`src/rtl/ctrl_divisao.sv`:
```
// Sequencing controller for a restoring 16-bit unsigned divider, one quotient bit per cycle.
// Optional divide-by-zero short path enabled by defining CTRL_DIV_ZERO_CHECK_EN.
module ctrl_divisao #(
   parameter int unsigned WIDTH = 16
) (
   input  logic             clk,
   input  logic             resetDiv_n,
   input  logic             Inicio,
   input  logic [WIDTH-1:0] dividendo,
   input  logic [WIDTH-1:0] divisor,
   output logic             Ocupado,
   output logic             Fim,
   output logic             ErroDiv0,
   output logic             EnResto,
   output logic             EnQuociente,
   output logic [WIDTH-1:0] resto,
   output logic [WIDTH-1:0] quociente
);

   localparam int unsigned CntW = $clog2(WIDTH) + 1;

   typedef enum logic [2:0] {
      StOcioso,
      StCarrega,
      StDivide,
      StEscreve,
      StFim
   } state_e;

   state_e            state_q, state_d;
   logic [WIDTH-1:0]  q_q, q_d;
   logic [WIDTH-1:0]  d_q, d_d;
   logic [WIDTH:0]    r_q, r_d;
   logic [CntW-1:0]   cnt_q, cnt_d;
   logic              zero_q, zero_d;
   logic [WIDTH-1:0]  quoc_q, quoc_d;
   logic [WIDTH-1:0]  resto_q, resto_d;
   logic              ocup_q, fim_q, err_q, en_q;
   logic [WIDTH+1:0]  diff;

   // One extra bit beyond R so the sign of the trial subtraction is explicit.
   assign diff = {r_q, q_q[WIDTH-1]} - {2'b00, d_q};

   always_comb begin
      state_d = state_q;
      q_d     = q_q;
      d_d     = d_q;
      r_d     = r_q;
      cnt_d   = cnt_q;
      zero_d  = zero_q;
      quoc_d  = quoc_q;
      resto_d = resto_q;
      unique case (state_q)
         StOcioso: begin
            if (Inicio) begin
               q_d     = dividendo;
               d_d     = divisor;
               zero_d  = 1'b0;
               state_d = StCarrega;
            end
         end
         StCarrega: begin
            r_d     = '0;
            cnt_d   = '0;
            state_d = StDivide;
`ifdef CTRL_DIV_ZERO_CHECK_EN
            if (d_q == '0) begin
               zero_d  = 1'b1;
               quoc_d  = '1;
               resto_d = q_q;
               state_d = StEscreve;
            end
`endif
         end
         StDivide: begin
            if (!diff[WIDTH+1]) begin
               r_d = diff[WIDTH:0];
               q_d = {q_q[WIDTH-2:0], 1'b1};
            end else begin
               r_d = {r_q[WIDTH-1:0], q_q[WIDTH-1]};
               q_d = {q_q[WIDTH-2:0], 1'b0};
            end
            cnt_d = cnt_q + 1'b1;
            if (cnt_q == CntW'(WIDTH - 1)) begin
               quoc_d  = q_d;
               resto_d = r_d[WIDTH-1:0];
               state_d = StEscreve;
            end
         end
         StEscreve: state_d = StFim;
         StFim:     state_d = StOcioso;
         default:   state_d = StOcioso;
      endcase
   end

   // Status outputs are registered from the next state so they align with the state cycle.
   always_ff @(posedge clk) begin
      if (!resetDiv_n) begin
         state_q <= StOcioso;
         q_q     <= '0;
         d_q     <= '0;
         r_q     <= '0;
         cnt_q   <= '0;
         zero_q  <= 1'b0;
         quoc_q  <= '0;
         resto_q <= '0;
         ocup_q  <= 1'b0;
         fim_q   <= 1'b0;
         err_q   <= 1'b0;
         en_q    <= 1'b0;
      end else begin
         state_q <= state_d;
         q_q     <= q_d;
         d_q     <= d_d;
         r_q     <= r_d;
         cnt_q   <= cnt_d;
         zero_q  <= zero_d;
         quoc_q  <= quoc_d;
         resto_q <= resto_d;
         ocup_q  <= (state_d != StOcioso);
         fim_q   <= (state_d == StFim);
         err_q   <= (state_d == StFim) && zero_d;
         en_q    <= (state_d == StEscreve);
      end
   end

   assign Ocupado     = ocup_q;
   assign Fim         = fim_q;
   assign EnResto     = en_q;
   assign EnQuociente = en_q;
   assign resto       = resto_q;
   assign quociente   = quoc_q;
`ifdef CTRL_DIV_ZERO_CHECK_EN
   assign ErroDiv0    = err_q;
`else
   assign ErroDiv0    = 1'b0;
`endif

endmodule

```
`config.mk`:
```
export PLATFORM = asap7
export DESIGN_NAME = ctrl_divisao
export DESIGN_NICKNAME = d
export VERILOG_FILES = /design/src/rtl/ctrl_divisao.sv
export SDC_FILE = /design/constraint.sdc
export NUM_CORES = 1
export LEC_CHECK = 0
export BUFFER_PORTS_ARGS = -buffer_cell BUFx2_ASAP7_75t_R
export CAP_MARGIN = 10
export CORE_AREA = 1 1 15 15.2
export CORNER = BC
export CTS_CLUSTER_DIAMETER = 15
export DETAILED_ROUTE_END_ITERATION = 10
export DIE_AREA = 0 0 16 16.2
export GPL_ROUTABILITY_DRIVEN = 0
export PLACE_DENSITY = 0.57
export RECOVER_POWER = 100
export SYNTH_ARGS = -nofsm -noshare
export SYNTH_HDL_FRONTEND = slang
export SYNTH_SLANG_ARGS = --single-unit
```
`constraint.sdc`:
```
# times in ps, capacitances in fF
create_clock -name clk -period 330 [get_ports clk]
set_input_delay 99 -clock clk [delete_from_list [all_inputs] [get_ports clk]]
set_output_delay 99 -clock clk [all_outputs]
set_load 1 [all_outputs]
```
==> impl_summary.txt <==
----------------------------------------------------
[Clock tree]
  Number of post-CTS setup repair buffers ... 0
  Deepest clock path buffer count ... 2
  Clock tree from TritonCTS ... built
  Number of hold buffers added after CTS ... 0
  Count of clock tree sinks ... 91
  Post-cts resize count ... 0
  Root buffer selected by CTS ... BUFx4_ASAP7_75t_R
  Maximum level of the CTS H-tree ... 3
  CTS buffer count ... 9
  Insertion delay to the later sink of the worst-skew pair ... 50 ps
  Register clock-pin slew on the reported worst setup and hold paths ... 23 ps

[Cells and area]
  Layout Nets ... between 700 and 800
  Util after Layout ... 0.4350
  Fraction of layout cells with a size suffix above 1 ... 0.3848
  Area growth from synthesis to layout ... 11.10%
  Ant. Diodes ... 0

[Setup path]
  Reg-to-reg slack, setup ... between 15 and 20 ps
  Signal arrival time at the worst endpoint ... about 350 ps
  Sort of element at the end of the critical path ... flip-flop
  Kind of start point of the critical path ... flip-flop
  Cell-by-cell trace of the critical path ... INVx1 -> AND2x2 -> FAx1 -> MAJx2 -> OA211x2 -> NOR2x1 -> OA211x2 -> XOR2x2 -> BUFx6f -> AND5x1 -> AO221x2
  Cell repeated most along the worst path ... OA211x2_ASAP7_75t_R
  Highest-delay cell along the critical path ... DFFHQNx1_ASAP7_75t_R
  Max incr delay on CP ... approximately 44 ps
  Required @ worst endpoint ... ~370 ps
  Max Fanout on Critical Path ... 14
  CP Class ... flip-flop to flip-flop

[Route]
  Initial drt markers ... approximately 140
  M3 routed wirelength ... between 700 and 800 um
  Final routed wirelength across all metal layers ... ~1600 um
  Total routed wire length on the M2 layer ... roughly 700 um
  Top Metal Used ... M5
  # DRC ... 0
  Via-per-instance ratio ... between 7 and 8
  Via Count ... 5674
  Final antenna-violating net count ... 0
  TritonRoute pass-1 iters ... 4
  M4 routed WL ... ~97 um
  Mean routed wirelength per cell ... between 2 and 2.5 um

[Floorplanning]
  Initial core utilization ... 0.3915
  Width of the die ... 16 um
  Cell row count ... 52
  Core ar. ... just under 200 sq um
  DIE HEIGHT ... about 16 um
  Top-level I/O count ... between 70 and 80
  Die area ... 259.2 sq um

[Synthesis]
  Most frequent cells after synthesis ... INVx1_ASAP7_75t_R, DFFHQNx1_ASAP7_75t_R, OA211x2_ASAP7_75t_R
  Most used standard cell by instance count after synthesis ... INVx1_ASAP7_75t_R
  Number of nets in the synthesized netlist ... around 650
  Synthesis-stage register bit count ... just over 90
  Area contributors post-synth ... DFFHQNx1_ASAP7_75t_R, OA211x2_ASAP7_75t_R, INVx1_ASAP7_75t_R, NAND2x1_ASAP7_75t_R, AND2x2_ASAP7_75t_R
  Most used DFF post-synth ... DFFHQNx1_ASAP7_75t_R
  Netlist area before placement ... roughly 77 sq um
  Cell taking the most area after synthesis ... DFFHQNx1_ASAP7_75t_R
  Post-synthesis sequential area ratio ... 0.3465
  Mapped Avg Cell Area ... 0.1245 sq um
  Top-area cell type share of the netlist area ... 0.3465
  Async set-or-reset flop fraction in the synthesized netlist ... 0
  Yosys synthesis warning count ... 1
  Distinct cell type count after synthesis ... 37
  Cell count after synthesis ... ~620

[Power and ir drop]
  Power per Cell Area ... between 10000 and 15000 nW/um^2
  Static Leak ... approximately 0.058 uW
  Peak supply drop ... 0.002795 V

[Status]
  Outcome ... complete, no violations

[GRT]
  Wire length of the first global-routing pass ... 2588 um
  Largest net degree at the start of global routing ... 40
  Global-route congestion overflow total ... 0
  Number of global-route vias before repair ... around 5300
  Total routing resource utilization after global routing ... 0.07643

[STA]
  Relative slew margins ... 0.6869
  Final Max Tran Viols ... 0
  Setup clock skew after layout ... a little over 4 ps
  Min Tclk post-route ... 310.3 ps
  Final hold violation count ... 0
  Setup Total Neg Slack ... 0 ps
  Setup-violating endpoint count in the final report ... 0
  Final worst-path cycle share ... 0.9402
  Final-layout worst hold slack ... about 45 ps
  Max Clk Rate ... around 3200 MHz
  Actual slew at the worst max-slew pin ... between 100 and 150 ps
  Unrepaired setup endpoints after global routing ... no

[Flow run]
  Max-cap violation count ... 0

[Placement]
  Port buffer count ... 70
  HPWL after DPL ... roughly 1200 um

[Hold path]
  Path type of the worst min-delay path ... flip-flop to flip-flop

----------------------------------------------------
==> metal layers <==
layer	vias up	track usage
M1	2246	-
M2	3090	0.1799
M3	280	0.1489
M4	58	0.01285
M5	0	0.03095
M6	0	0
M7	-	0
==> cells in the final DEF (no fill, tap or decap), drive strengths merged, types with 6 or more instances in the layout <==
cell type  count
AND2          35
AO221         23
OAI21         21
OR3           22
OA211         41
INV           97
DFFHQN        91
XNOR2         22
AND3          35
AO32          22
BUF           98
OR2           19
AO21          34
NAND2         36
OA21          21
AND5           9
XOR2           6
AND4           6
==> state kept, by name (all words and copies together) (netlist names) <==
signal / cells
EnQuociente: 1
Ocupado: 1
cnt_q: 5
d_q: 16
q_q: 16
quociente: 16
r_q: 17
resto: 16
state_q: 3
==> path summary, 6_finish.rpt <==
path,from,endpoint,cells past startpoint
max reg2reg,d_q[0],resto[10],11
min reg2reg,state_q[2],state_q[1],1
max,d_q[0],resto[10],11
min,state_q[2],state_q[1],1
==> critical path, delay by kind of cell, from the launching register on <==
family / cells / cell delay [ps]
AND/OR/NAND/NOR: 3 / 64
adder cells (fa/ha/maj): 2 / 46
XOR/XNOR: 1 / 34
buffers and inverters: 2 / 38
AO/OA/AOI/OAI: 3 / 68
flip-flops: 1 / 44
==> metrics by stage <==
stage	area (sq um)	worst slack (ps)	cells	power, uW
after detailed placement	82.95	23.98	762	758.7
final	85.09	19.74	777	1077
after global routing	85.09	11.04	777	1109
after CTS	85.32	23.02	777	1083
after global placement	82.95	27.80	762	757.8
after floorplan	76.59	46.71	615	725.8
==> cell families after synthesis <==
logic type	share of synthesized area
compound gates	0.2766
buf+inv	0.09766
fa+ha+maj	0.01123
simple gates	0.2083
other cells	0.0005711
xor+xnor	0.05920
flops	0.3465
==> power breakdown <==
part           internal, uW  switching (uW)
Clock                   179             156
Combinational           131             140
Sequential              445            26.2
==> area by class of cell <==
| cell class | count | area [sq um] |
|---|---|---|
| repair buffers | 85 | 6.415 |
| clock buffers | 13 | 2.143 |
| flip-flops and latches | 91 | 26.54 |
| well taps | 104 | 3.033 |
| fillers | 1012 | 110.5 |
| clock inverters | 2 | 0.2333 |
| tie cells | 1 | 0.04374 |
| multi-input cells | 386 | 42.53 |
| inverters | 95 | 4.155 |
No activity file was read; power rests on OpenSTA's default activity.
